`config.mk`:
```
export PLATFORM = ihp-sg13g2
export DESIGN_NAME = option_store_ctrl
export DESIGN_NICKNAME = d
export VERILOG_FILES = /design/src/rtl/option_store_ctrl.sv
export SDC_FILE = /design/constraint.sdc
export NUM_CORES = 1
export LEC_CHECK = 0
export BUFFER_PORTS_ARGS = -buffer_cell sg13g2_buf_2
export CAP_MARGIN = 20
export CORE_MARGIN = 18
export CORE_UTILIZATION = 30
export CTS_BUF_LIST = sg13g2_buf_8
export CTS_CLUSTER_DIAMETER = 40
export DETAILED_ROUTE_END_ITERATION = 10
export PLACE_DENSITY_LB_ADDON = 0.15
export SLEW_MARGIN = 20
export SYNTH_ARGS = -nofsm -noshare
export SYNTH_HDL_FRONTEND = slang
export SYNTH_SLANG_ARGS = --single-unit
```
`constraint.sdc`:
```
create_clock -name clk -period 2.1 [get_ports clk]
set_input_delay 0.21 -clock clk [delete_from_list [all_inputs] [get_ports clk]]
set_output_delay 0.21 -clock clk [all_outputs]
set_load 0.01 [all_outputs]
```
`src/rtl/option_store_ctrl.sv`:
```
// Option BRAM controller: stores parser words during board load, keeps a per-line
// base/count table, then serves pipelined (line, option) reads for the solver.
module option_store_ctrl #(
    parameter int MAX_ROWS        = 11,
    parameter int MAX_COLS        = 11,
    parameter int MAX_NUM_OPTIONS = 84,
    parameter int DEPTH           = 1024,
    localparam int AW = $clog2(DEPTH),
    localparam int LW = $clog2(MAX_ROWS + MAX_COLS),
    localparam int OW = $clog2(MAX_NUM_OPTIONS)
) (
    input  logic          clk,
    input  logic          rst,
    input  logic          write_ready,
    input  logic [15:0]   line,
    input  logic [2:0]    flag,
    input  logic          board_done,
    input  logic          rd_req,
    input  logic [LW-1:0] rd_line,
    input  logic [OW-1:0] rd_opt,
    output logic          rd_ack,
    output logic          rd_valid,
    output logic [15:0]   rd_data,
    output logic          rd_err,
    output logic          bram_we,
    output logic [AW-1:0] bram_addr,
    output logic [15:0]   bram_din,
    input  logic [15:0]   bram_dout,
    output logic          loaded,
    output logic          overflow,
    output logic          busy
);

    localparam int NL = MAX_ROWS + MAX_COLS;
    localparam logic [2:0] FLAG_START = 3'b110;
    localparam logic [2:0] FLAG_END   = 3'b001;
    localparam logic [2:0] FLAG_OR    = 3'b010;

    typedef enum logic [1:0] {S_IDLE, S_LOAD, S_READY, S_ERROR} state_t;

    state_t        r_state;
    state_t        w_next_state;

    logic          r_wr_d;
    logic [AW:0]   r_wr_ptr;
    logic [LW-1:0] r_cur_line;
    logic [AW:0]   r_base [NL];
    logic [AW:0]   r_cnt  [NL];
    logic [2:0]    r_pipe_v;
    logic [2:0]    r_pipe_e;
    logic          r_bram_we;
    logic [AW-1:0] r_bram_addr;
    logic [15:0]   r_bram_din;
    logic          r_loaded;
    logic          r_overflow;

    logic          w_event;
    logic          w_start;
    logic          w_data;
    logic          w_line_bad;
    logic          w_full;
    logic          w_do_write;
    logic          w_do_start;
    logic          w_rd_line_ok;
    logic [LW-1:0] w_rd_idx;
    logic          w_rd_hit;
    logic [AW-1:0] w_rd_addr;
    logic [AW:0]   w_start_base;

    // A held strobe counts once: only the 0->1 transition is an event.
    assign w_event    = write_ready & ~r_wr_d;
    assign w_start    = w_event & (flag == FLAG_START);
    assign w_data     = w_event & ((flag == FLAG_OR) | (flag == FLAG_END));
    assign w_line_bad = (line[15:LW] != '0) || (32'(line[LW-1:0]) >= 32'(NL));
    assign w_full     = (r_wr_ptr == (AW+1)'(DEPTH));

    assign w_do_write   = (r_state == S_LOAD) & w_data & ~w_full;
    assign w_do_start   = (r_state != S_ERROR) & w_start & ~w_line_bad;
    assign w_start_base = (r_state == S_LOAD) ? r_wr_ptr : '0;

    assign w_rd_line_ok = 32'(rd_line) < 32'(NL);
    assign w_rd_idx     = w_rd_line_ok ? rd_line : '0;
    assign w_rd_hit     = w_rd_line_ok && (32'(rd_opt) < 32'(r_cnt[w_rd_idx]));
    assign w_rd_addr    = AW'(r_base[w_rd_idx]) + AW'(rd_opt);

    // NOTE: state lives in flops updated with <= so every reader sees the pre-edge value.
    always_ff @(posedge clk) begin
        if (rst) r_state <= S_IDLE;
        else     r_state <= w_next_state;
    end

    // NOTE: the default assignment first keeps this block free of inferred latches.
    always_comb begin
        w_next_state = r_state;
        case (r_state)
            S_IDLE, S_READY: begin
                if (w_start) w_next_state = w_line_bad ? S_ERROR : S_LOAD;
            end
            S_LOAD: begin
                if ((w_start && w_line_bad) || (w_data && w_full)) w_next_state = S_ERROR;
                else if (board_done)                               w_next_state = S_READY;
            end
            default: w_next_state = S_ERROR;
        endcase
    end

    // Any recognised parser event owns the BRAM port this cycle, so the read loses.
    always_comb begin
        busy   = (r_state == S_LOAD);
        rd_ack = (r_state == S_READY) & rd_req & ~(w_start | w_data);
    end

    // NOTE: the line tables are small register arrays, so they are cleared by reset like any flop.
    always_ff @(posedge clk) begin
        if (rst) begin
            r_wr_d      <= 1'b0;
            r_wr_ptr    <= '0;
            r_cur_line  <= '0;
            r_pipe_v    <= '0;
            r_pipe_e    <= '0;
            r_bram_we   <= 1'b0;
            r_bram_addr <= '0;
            r_bram_din  <= '0;
            r_loaded    <= 1'b0;
            r_overflow  <= 1'b0;
            for (int i = 0; i < NL; i++) begin
                r_base[i] <= '0;
                r_cnt[i]  <= '0;
            end
        end else begin
            r_wr_d    <= write_ready;
            r_bram_we <= w_do_write;
            r_loaded  <= (w_next_state == S_READY);
            if (w_next_state == S_ERROR) r_overflow <= 1'b1;

            r_pipe_v <= {r_pipe_v[1:0], rd_ack};
            r_pipe_e <= {r_pipe_e[1:0], rd_ack & ~w_rd_hit};

            if (w_do_write) begin
                r_bram_addr         <= r_wr_ptr[AW-1:0];
                r_bram_din          <= line;
                r_wr_ptr            <= r_wr_ptr + (AW+1)'(1);
                r_cnt[r_cur_line]   <= r_cnt[r_cur_line] + (AW+1)'(1);
            end else if (rd_ack && w_rd_hit) begin
                r_bram_addr <= w_rd_addr;
            end

            if (w_do_start) begin
                // A START outside LOAD begins a fresh board from address 0.
                if (r_state != S_LOAD) begin
                    r_wr_ptr <= '0;
                    for (int i = 0; i < NL; i++) r_cnt[i] <= '0;
                end
                r_cur_line               <= line[LW-1:0];
                r_base[line[LW-1:0]]     <= w_start_base;
                r_cnt[line[LW-1:0]]      <= '0;
            end
        end
    end

    assign bram_we   = r_bram_we;
    assign bram_addr = r_bram_addr;
    assign bram_din  = r_bram_din;
    assign loaded    = r_loaded;
    assign overflow  = r_overflow;
    assign rd_valid  = r_pipe_v[2];
    assign rd_err    = r_pipe_e[2];
    assign rd_data   = (r_pipe_v[2] && !r_pipe_e[2]) ? bram_dout : '0;

endmodule

```
After elaboration in Yosys (flattened, before gate mapping). Memories as Yosys holds them, arrays and structs flattened. A register that Yosys moved wholly into a read port is not among the register bits. Index checks and enable logic that the tools add are counted.

Register bits after elaboration: 54. RAM bits: 484. Bits of input ports: 52. Memories kept: 2.

Memories: r_base (words 22, bits a word 11, read ports 1, clocked after memory_dff 0, write ports 22, RTL line 47) `logic [AW:0] r_base [NL];`; r_cnt (words 22, bits a word 11, read ports 2, clocked after memory_dff 1, write ports 23, RTL line 48) `logic [AW:0] r_cnt [NL];`.

Add/sub/neg operators: 3. Order comparisons: 3. Equality and inequality tests: 10. Muxes and demuxes: 55. Bitwise operators: 39. Reductions and logical operators: 14.

Operator list (count): $mux W11 (28); $mux W5 (5); $or A1 B1 Y1 (24); $add A11 B1 Y11 const B (2); $reduce_or A11 Y1 (2); $mux W10 (2); $mux W16 (1); $mux W1 (14); $eq A11 B11 Y1 const B (1); $lt A7 B11 Y1 (1); $reduce_bool A11 Y1 (1); $add A10 B7 Y10 (1); $and A1 B1 Y1 (10); $mux W2 (4); $eq A2 B2 Y1 const B (3); $ge A5 B5 Y1 const B (1); $logic_and A1 B1 Y1 (5); $lt A5 B5 Y1 const B (1); $not A1 Y1 (5); $pmux W2 S2 (1); $eq A3 B1 Y1 const B (1); $eq A3 B2 Y1 const B (1); $eq A3 B3 Y1 const B (1); $eq A2 B1 Y1 const B (1); other kinds (7) (8).

Longest topological paths before layout. Gate-level depths: netlist of the first run.

Depth in word-level cells: 10. Depth in mapped cells: 19. Mapped depth without buffers: 12.

Worst setup path after synthesis of the first run. No wires, ideal clock.

Path kind: register to register. From: register (tool-made name). To: memory r_cnt[26][10] in the netlist's numbering. Arrival: 2167 ps. Path slack: -195 ps. Cell stages (with the launch flop): 16. Period minus slack after synthesis: 2295 ps. Cells stage by stage: dfrbpq_1 > buf_16 > buf_8 > buf_8 > buf_4 > buf_8 > buf_4 > buf_2 > mux4_1 > mux4_1 > mux2_1 > nor2b_1 > mux2_1 > buf_8 > buf_8 > o21ai_1.

RTL lines (RTL line): to (decl) (48).

==> results.md, run 1 <==
- GRT Overall Usage: 0.0970
- Wl on Metal2: 96,800 um
- First-pass GRT wire length: 270,000 um
- Dominant cells by area after synthesis: dfrbpq_1 48%, o21ai_1 10%, mux4_1 6.8%, nand3b_1 4.8%, nand3_1 4.4%
- Clk root buf: buf_8
- Area of the die: 248,000 um2
- Starting Density: 0.303
- Synth Instances: 3,687
- Final Hold Fails: 0
- Combinational power share: 0.052
- Iter 0 DRT Violations: 1,951
- Netlist cell types: 41
- Crit-path max FO: 6
- RSZ-0062 raised after global routing: yes
- Antenna violations before repair: 1
- P per Cell Area: 365 nW/um2
- Post-synth top area cell: dfrbpq_1
- Switch share: 0.177
- Most common cell after layout, fill and taps aside: o21ai_1
- Final setup TNS: -61.99 ns
- Gpl congestion: 0.503
- Seq pwr share: 0.517
- Clk pin slew, worst setup/hold paths: 0.03 ns
- Metal3 WL post-DR: 86,700 um
- CP arrival: 2.87 ns
- Port Buf Inserts: 100
- CP Data Required Time: 2.42 ns
- Die width: 498 um
- CP Capture Type: register
- Area growth, synth to finish: 35.1%
- Max-fanout violation count: 1
- Inserted Clock Buffers: 212
- Mean Syn Cell Area: 17.4 um2
- R2R Setup Slk: -0.44 ns
- Fmax: 393 MHz
- # nets final: 5,427
- Vias in the first global route: 33,172
- Crit Path Class: register to register
- Die Ht: 498 um
- H-tree Lvls: 5
- First-pass DRT Iterations: 5
- Number of max-cap violations: 0
- Status: finished, violations left
- Yosys reg bits: 631
- # setup viols final: 232
- Tcrit/Tclk final: 1.21
- Register area share after synthesis: 0.483
- Core Util, Final: 0.410
- Drc violations: 0
- # fillers: 13,098
- Maximum vdd drop: 5.42 mV
- Core area: 211,000 um2
- Gr ovfl total: 0
- Worst Hold Class: primary input to register
- Setup Skew: 0.0219 ns
- Tmin final: 2.54 ns
- Leak: 8.31 uW
- Final worst slack: -0.443 ns
- Post-route ant nets: 0
- Most frequent cells in the layout: 728 x o21ai_1, 656 x buf_1, 631 x tiehi, 630 x dfrbpq_1, 420 x buf_8
- Inst Count DP: 5,104
- TritonCTS clock tree: done
- Synth top area share: 0.483
- DR WL Metal4: 7140 um
- Detail Placement HPWL: 153,000 um
- Slew @ Worst Pin: 0.449 ns
- Yosys warnings: 2
- Final std cells w/o fill: 5,495
- DR vias: 32,865
- Drt wl/cell: 34.7 um
- DR vias/cell: 5.98
- Clk network pwr share: 0.431
- Register area: 30,900 um2
- Multi-input gate area: 27,900 um2
- Pins Over Slew Limit: 0
- Clock Latency Late Sink: 0.47 ns
- Mapped Area: 64,000 um2
- Share of cells above drive strength 1: 0.183
- P_sw: 5560 uW
- Max_slew headroom: 0.821
- Worst hold slack: 0.105 ns
- Largest net degree at the start of global routing: 17
- Post-Route WL: 191,000 um
- Clock sinks: 631
- # diodes: 0
- TAP cells: 0
- Failing checks: fanout limit, setup timing
- Clk buf depth: 4
- Placement row count: 121
- CP Launch Type: register
- Ports: 101
- Internal: 25,900 uW
[power by group through the flow]
stage                     clock network, uW  logic [uW]  registers [uW]
after floorplan                           0         900           16400
after global placement                    0        1570           16400
after detailed placement                  0        1560           16400
after CTS                             13600        1590           16300
after global routing                  14300        1770           16300
final                                 13600        1640           16300
[through the flow]
step / cell area [um2] / setup WS (ns) / total power (uW)
floorplan: 68700 / -0.0336 / 17300
global placement: 78100 / -0.665 / 18000
detailed placement: 78100 / -0.625 / 18000
CTS: 86000 / -0.417 / 31500
global route: 86400 / -0.570 / 32400
finish: 86400 / -0.443 / 31500
[state kept, by name, summed over array words and instances (netlist names), 2 cells and up, named ones only]
name        count
r_pipe_v        3
r_cnt         352
r_base        220
r_state         2
bram_din       16
bram_addr      10
r_pipe_e        3
r_wr_ptr       11
r_cur_line      5
[cell families after synthesis]
| logic type | Yosys count | share of synthesized area |
|---|---|---|
| XOR/XNOR | 25 | 0.00567 |
| other | 1 | 0.000113 |
| AND/OR/NAND/NOR | 1251 | 0.184 |
| flip-flops | 631 | 0.483 |
| buffers and inverters | 569 | 0.0832 |
| AO/OA/AOI/OAI | 1036 | 0.159 |
| multiplexers | 174 | 0.0849 |
[worst max-delay path, cell delays in order (launching register included)]
cell and delay (ns):
dfrbpq_2 0.20, buf_1 0.08, buf_4 0.12, mux4_1 0.33, mux4_1 0.22, mux2_1 0.09
inv_1 0.05, nor4_2 0.20, nor2b_2 0.17, nand3_1 0.13, nand2b_2 0.14, nand2b_2 0.13
xor2_1 0.12, or2_2 0.21, buf_8 0.12, o21ai_1 0.09
[synthesized netlist by cell type (all sizes together)]
library cell    n
nor2           87
and3           10
xnor2          19
and4            5
tiehi           1
or3            13
mux2           60
and2           68
o21ai         728
xor2            6
inv            80
buf           489
mux4          114
nor3           35
or2            32
a21o           49
a221oi         90
nand2         282
nand3         309
nor4           34
nand2b         78
a22oi          41
nor2b          46
dfrbpq        631
nand3b        240
or4             4
nand4           8
a21oi         128
[area by class of cell]
cell class / count / share of cell area
Clock buffer: 252 / 0.0688
Clock inverter: 82 / 0.00672
Inverter: 80 / 0.00521
Multi-Input combinational cell: 2486 / 0.323
Sequential cell: 631 / 0.358
Tie cell: 631 / 0.0530
Timing Repair Buffer: 1333 / 0.186
[layer usage]
layer	track usage	vias up	share of wire
Metal1	-	16679	-
Metal2	0.230	15389	0.51
Metal3	0.162	787	0.45
Metal4	0.00290	10	0.037
Metal5	0	-	0.00049
[path summary, 6_finish.rpt]
path	endpoint	cells past startpoint	startpoint
hold / removal	bram_din[3]	4	line[3]
setup reg to reg	r_cnt[19][9]	15	register
setup / recovery	r_cnt[19][9]	15	register
hold reg to reg	r_pipe_e[2]	1	r_pipe_e[1]
[what timing repair did]
action | 4_1_cts | 5_1_grt
endpoints found under the setup margin | 245 | 352
resized for setup | 84 | 57
hold buffers | 16 | 1
setup buffers | 30 | 23
pin swaps | 189 | 54
endpoints found under the hold margin | 22 | 1
Power figures use the tool's default switching activity.
==> run 2: changes to the inputs <==
- PLACE_DENSITY: not set -> 0.52
- PLACE_DENSITY_LB_ADDON: 0.15 -> not set
==> results.md, run 2 (same netlist as run 1, synthesis figures left out) <==
- Cell area after layout: 83,900 um2 (was 86,400 um2)
- Setup Skew: 0.0223 ns (was 0.0219 ns)
- Max reg flops: 352 (unchanged)
- Max_slew headroom: 0.786 (was 0.821)
- Clock sinks: 631 (unchanged)
- Fmax: 400 MHz (was 393 MHz)
- Slew @ Worst Pin: 0.536 ns (was 0.449 ns)
- Clk buf depth: 4 (unchanged)
- Pins Over Slew Limit: 0 (unchanged)
- Vias in the first global route: 33,344 (was 33,172)
- # nets final: 5,339 (was 5,427)
- # diodes: 0 (unchanged)
- P per Cell Area: 356 nW/um2 (was 365 nW/um2)
- DR vias: 32,751 (was 32,865)
- Drt wl/cell: 33.7 um (was 34.7 um)
- Most frequent cells in the layout: 728 x o21ai_1, 631 x tiehi, 630 x buf_1, 629 x dfrbpq_1, 349 x buf_8 (was 728 x o21ai_1, 656 x buf_1, 631 x tiehi, 630 x dfrbpq_1, 420 x buf_8)
- CP Launch Type: register (unchanged)
- Die width: 498 um (unchanged)
- Leak: 8.41 uW (was 8.31 uW)
- Drc violations: 0 (unchanged)
- Total Power: 29,800 uW (was 31,500 uW)
- Tmin final: 2.50 ns (was 2.54 ns)
- Post-Route WL: 182,000 um (was 191,000 um)
- Port Buf Inserts: 100 (unchanged)
- Tcrit/Tclk final: 1.19 (was 1.21)
- Iter 0 DRT Violations: 2,073 (was 1,951)
- Final worst slack: -0.401 ns (was -0.443 ns)
- Core area: 211,000 um2 (unchanged)
- Placed Area: 76,700 um2 (was 78,100 um2)
- CP Capture Type: register (unchanged)
- Max-fanout violation count: 1 (unchanged)
- Area of the die: 248,000 um2 (unchanged)
- Antenna violations before repair: 1 (unchanged)
- Maximum vdd drop: 8.63 mV (was 5.42 mV)
- Gpl congestion: 0.523 (was 0.503)
- RSZ-0062 raised after global routing: yes (unchanged)
- Biggest register: r_cnt (unchanged)
- TAP cells: 0 (unchanged)
- First-pass GRT wire length: 261,000 um (was 270,000 um)
- Failing checks: fanout limit, setup timing (unchanged)
- Final setup TNS: -47.91 ns (was -61.99 ns)
- Crit-path max FO: 8 (was 6)
- Starting Density: 0.303 (unchanged)
- Share of cells above drive strength 1: 0.174 (was 0.183)
- Post-route ant nets: 0 (unchanged)
- Ports: 101 (unchanged)
- First-pass DRT Iterations: 5 (unchanged)
- Status: finished, violations left (unchanged)
- Reg2reg path depth: 16 (was 15)
- Gr ovfl total: 0 (unchanged)
- Most common cell after layout, fill and taps aside: o21ai_1 (unchanged)
- CP arrival: 2.83 ns (was 2.87 ns)
- Worst Hold Class: primary input to register (unchanged)
- Core Util, Final: 0.398 (was 0.410)
- Hold path cells: 4 (unchanged)
- Place WS: -0.635 ns (was -0.625 ns)
- Critical hold path startpoint: line[2] (was line[3])
- Inserted Clock Buffers: 188 (was 212)
- # setup viols final: 213 (was 232)
- Number of max-cap violations: 0 (unchanged)
- Clk pin slew, worst setup/hold paths: 0.03 ns (about the same)
- TritonCTS clock tree: done (unchanged)
- Final Hold Fails: 0 (unchanged)
- DR vias/cell: 6.07 (was 5.98)
- H-tree Lvls: 5 (unchanged)
- Area growth, synth to finish: 31.1% (was 35.1%)
- CP Data Required Time: 2.43 ns (was 2.42 ns)
- GRT Overall Usage: 0.0921 (was 0.0970)
- Detail Placement HPWL: 145,000 um (was 153,000 um)
- Largest net degree at the start of global routing: 17 (unchanged)
- Placement row count: 121 (unchanged)
- Clk root buf: buf_8 (unchanged)
- Clock Latency Late Sink: 0.47 ns (about the same)
- Die Ht: 498 um (unchanged)
- Crit Path Class: register to register (unchanged)
-- run 2: changes by cell type in the layout (fill, tap and decap cells not counted), sizes merged --
cell / previous run / this run
buf: 1568 / 1464
inv: 162 / 163
-- run 2: routing by layer --
metal   vias up  routed length, um  global-route usage
Metal5        -                147                   0
Metal4       21               7130             0.00231
Metal3      839              83500               0.155
Metal2    15407              90800               0.216
Metal1    16484                  -                   -
-- run 2: power by group --
part	internal, uW	total (uW)	switching [uW]
combinational	649	1590	943
sequential	16300	16300	3.76
clock	7610	12000	4340
-- run 2: timing repair --
action | in CTS | in global routing
setup endpoints to repair | 233 | 370
hold buffers | 17 | 0
resized for setup | 50 | 85
hold endpoints to repair | 21 | 0
pin swaps | 61 | 118
setup buffers | 12 | 28
-- run 2: worst max-delay path, cell delays in order (launching register included) --
cell and delay [ns]:
dfrbpq_2 0.26, buf_4 0.13, buf_8 0.10, buf_8 0.10, mux4_1 0.16, mux2_1 0.12
mux2_1 0.12, a21oi_2 0.08, nor4_2 0.18, nor2b_2 0.15, nand3_1 0.14, nand2b_2 0.15
nand2b_2 0.13, xor2_1 0.12, or2_2 0.22, buf_8 0.12, o21ai_1 0.09
-- run 2: through the flow --
stage / hold WS [ns] / instances
after floorplan: 0.246 / 4317
after global placement: 0.254 / 5046
after detailed placement: 0.254 / 5046
after CTS: 0.00103 / 5369
after global routing: 0.0147 / 5392
final: 0.0808 / 5392
-- run 2: path summary, 6_finish.rpt --
kind / slack [ns] / end
setup reg to reg: -0.40 / r_cnt[14][9]
setup / recovery: -0.40 / r_cnt[14][9]
hold / removal: 0.08 / bram_din[2]
hold reg to reg: 0.26 / r_pipe_e[1]
-- run 2: cell type report --
| type | count | area [um2] |
|---|---|---|
| clock buffer | 212 | 5000 |
| timing repair buffer | 1269 | 14400 |
| tie | 631 | 4580 |
| clock inverter | 83 | 617 |
| fill | 13250 | 127000 |
| inverter | 80 | 448 |
| multi-input combinational | 2486 | 27900 |
| sequential | 631 | 30900 |
==> run 3: changes to the inputs <==
- ABC_AREA: not set -> 1
- CAP_MARGIN: 20 -> not set
==> results.md, run 3 <==
- Ys flop type: dfrbpq_1 (unchanged)
- TritonCTS clock tree: done (unchanged)
- Most instantiated library cell after synthesis: o21ai_1 (unchanged)
- Yosys reg bits: 631 (unchanged)
- DR vias: 33,783 (was 32,751)
- Tcrit/Tclk final: 1.18 (was 1.19)
- RSZ-0062 raised after global routing: yes (unchanged)
- Clock sinks: 631 (unchanged)
- Gr ovfl total: 0 (unchanged)
- Worst Hold Class: primary input to register (unchanged)
- Fmax: 403 MHz (was 400 MHz)
- Most frequent cells in the layout: 809 x o21ai_1, 651 x nand2_1, 631 x tiehi, 629 x dfrbpq_1, 542 x buf_1 (was 728 x o21ai_1, 631 x tiehi, 630 x buf_1, 629 x dfrbpq_1, 349 x buf_8)
- Port Buf Inserts: 100 (unchanged)
- Most common cell after layout, fill and taps aside: o21ai_1 (unchanged)
- Slew @ Worst Pin: 0.451 ns (was 0.536 ns)
- Drc violations: 0 (unchanged)
- CP Capture Type: register (unchanged)
- Core area: 204,000 um2 (was 211,000 um2)
- DR vias/cell: 5.69 (was 6.07)
- Post-route ant nets: 0 (unchanged)
- Cell area after layout: 82,700 um2 (was 83,900 um2)
- Die Ht: 490 um (was 498 um)
- Netlist cell types: 37 (was 41)
- Max-fanout violation count: 1 (unchanged)
- Failing checks: fanout limit, setup timing (unchanged)
- Synth Instances: 4,177 (was 3,687)
- Crit-path slowest cell: dfrbpq_2 (unchanged)
- CP Data Required Time: 2.43 ns (about the same)
- Most instantiated cells after synthesis: 809 x o21ai_1, 656 x nand2_1, 631 x dfrbpq_1 (was 728 x o21ai_1, 631 x dfrbpq_1, 309 x nand3_1)
- Crit-path max FO: 7 (was 8)
- # fillers: 12,958 (was 13,250)
- P per Cell Area: 368 nW/um2 (was 356 nW/um2)
- Number of max-cap violations: 0 (unchanged)
- Iter 0 DRT Violations: 2,047 (was 2,073)
- Post-Route WL: 180,000 um (was 182,000 um)
- Final worst slack: -0.379 ns (was -0.401 ns)
- Final setup TNS: -57.25 ns (was -47.91 ns)
- CP max stage delay: 0.28 ns (was 0.26 ns)
- CP bufs+invs: 9 (was 4)
- Clk pin slew, worst setup/hold paths: 0.03 ns (about the same)
- GRT Overall Usage: 0.0946 (was 0.0921)
- Tmin final: 2.48 ns (was 2.50 ns)
- Final Hold Fails: 0 (unchanged)
- Starting Density: 0.303 (about the same)
- Clock Latency Late Sink: 0.47 ns (about the same)
- Detail Placement HPWL: 142,000 um (was 145,000 um)
- Largest net degree at the start of global routing: 17 (unchanged)
- Mapped Area: 61,900 um2 (was 64,000 um2)
- Placed Area: 74,800 um2 (was 76,700 um2)
- Biggest register: r_cnt (unchanged)
- First-pass DRT Iterations: 5 (unchanged)
- # nets final: 5,883 (was 5,339)
- # setup viols final: 311 (was 213)
- Ports: 101 (unchanged)
- Clk buf depth: 4 (unchanged)
- Mean Syn Cell Area: 14.8 um2 (was 17.4 um2)
- H-tree Lvls: 5 (unchanged)
- # diodes: 0 (unchanged)
- First-pass GRT wire length: 260,000 um (was 261,000 um)
- Yosys warnings: 2 (unchanged)
- Max reg flops: 352 (unchanged)
- Area growth, synth to finish: 33.8% (was 31.1%)
- Crit Path Class: register to register (unchanged)
- Pins Over Slew Limit: 0 (unchanged)
- Register area share after synthesis: 0.500 (was 0.483)
- Crit path max-delay family: buffers and inverters (was simple AND/OR/NAND/NOR gates)
- Crit path cell chain: buf_8 > buf_1 > buf_8 > buf_4 > a21oi_1 > o21ai_1 > nand3_1 > nand2_1 > o21ai_1 > a21o_1 > nand2_2 > nor2b_2 > and2_2 > nand2_2 > nor2b_2 > nand2b_2 > buf_2 > buf_1 > nand3_1 > buf_8 > buf_16 > buf_16 > o21ai_1 (was buf_4 > buf_8 > buf_8 > mux4_1 > mux2_1 > mux2_1 > a21oi_2 > nor4_2 > nor2b_2 > nand3_1 > nand2b_2 > nand2b_2 > xor2_1 > or2_2 > buf_8 > o21ai_1)
- Placement row count: 119 (was 121)
- Die width: 490 um (was 498 um)
- TAP cells: 0 (unchanged)
- Maximum vdd drop: 9.41 mV (was 8.63 mV)
- CP Launch Type: register (unchanged)
- Dominant cells by area after synthesis: dfrbpq_1 50%, o21ai_1 12%, nand2_1 7.7%, a21oi_1 6.6%, nand3_1 3.3% (was dfrbpq_1 48%, o21ai_1 10%, mux4_1 6.8%, nand3b_1 4.8%, nand3_1 4.4%)
- Inserted Clock Buffers: 200 (was 188)
- Max_slew headroom: 0.820 (was 0.786)
- Clk root buf: buf_8 (unchanged)
- Status: finished, violations left (unchanged)
- Vias in the first global route: 33,662 (was 33,344)
- Gpl congestion: 0.538 (was 0.523)
- Synth top area share: 0.500 (was 0.483)
- Antenna violations before repair: 0 (was 1)
- Setup Skew: 0.0215 ns (was 0.0223 ns)
- CP arrival: 2.81 ns (was 2.83 ns)
- Drt wl/cell: 30.3 um (was 33.7 um)
- Post-synth top area cell: dfrbpq_1 (unchanged)
- Area of the die: 240,000 um2 (was 248,000 um2)
- Share of cells above drive strength 1: 0.177 (was 0.174)
- Leak: 8.03 uW (was 8.41 uW)
run 3: cell count changes after synthesis, moves of 38 or more:
cell / delta
a221oi_1: -87
nand2_1: +375
buf_2: -43
mux2_1: -48
nand3b_1: -230
nand3_1: -85
buf_1: -137
and2_1: -54
inv_1: +258
o21ai_1: +81
nor2_1: +190
nand2b_1: +38
mux4_1: -114
a21oi_1: +325
run 3: cell families after synthesis:
logic type | count (synthesis) | synth area share
other | 1 | 0.000117
AOI/OAI and AO/OA | 1352 | 0.203
buffers and inverters | 708 | 0.100
DFF | 631 | 0.500
and+or+nand+nor | 1464 | 0.191
muxes | 12 | 0.00352
xor gates and xnor gates | 9 | 0.00211
run 3: through the flow:
step	hold WS [ns]	total power (uW)	std cells	util	setup slack, ns
6_report	0.0770	30500	5940	0.405	-0.379
5_1_grt	0.0185	31300	5940	0.405	-0.530
4_1_cts	0.00511	30500	5934	0.403	-0.322
3_5_place_dp	0.251	17800	5571	0.367	-0.636
3_3_place_gp	0.248	17800	5570	0.367	-0.454
2_1_floorplan	0.246	17200	4807	-	0.00758
run 3: metal layers:
layer / vias to the layer above / track usage / routed length (um) / share of wire
Metal3: 982 / 0.157 / 81600 / 0.45
Metal4: 21 / 0.00581 / 8860 / 0.049
Metal2: 15587 / 0.222 / 89400 / 0.50
Metal1: 17193 / - / - / -
Metal5: - / 0.000167 / 232 / 0.0013
run 3: report_power, final:
part           switching, uW  internal (uW)
combinational            918            549
sequential              3.65          16300
clock                   4490           8250
total                   5410          25100
run 3: worst paths after layout:
path,from,end,slack [ns],cells past startpoint
max reg2reg,register,r_cnt[1][8],-0.38,23
min,line[2],bram_din[2],0.08,4
min reg2reg,r_pipe_v[1],r_pipe_v[2],0.26,1
max,register,r_cnt[1][8],-0.38,23
run 3: worst register-to-register path, delay by kind of cell, from the launching register on:
kind | cells | stage delay, ns
compound gates | 5 | 0.44
simple gates | 9 | 0.74
buf+inv | 9 | 0.87
flops | 1 | 0.28
run 3: area by class of cell:
cell class | instances | area (um2) | share of cell area
Sequential cell | 631 | 30900 | 0.374
Multi-Input combinational cell | 2837 | 25000 | 0.302
Timing Repair Buffer | 1164 | 14100 | 0.170
Clock buffer | 230 | 5430 | 0.0656
Tie cell | 631 | 4580 | 0.0554
Inverter | 366 | 2090 | 0.0253
Clock inverter | 81 | 640 | 0.00774
run 3: what timing repair did:
item | in CTS | in global routing
gates resized for setup | 104 | 57
endpoints found under the hold margin | 18 | 0
endpoints found under the setup margin | 252 | 479
pin swaps | 27 | 22
setup buffers | 40 | 25
hold buffers | 15 | 0
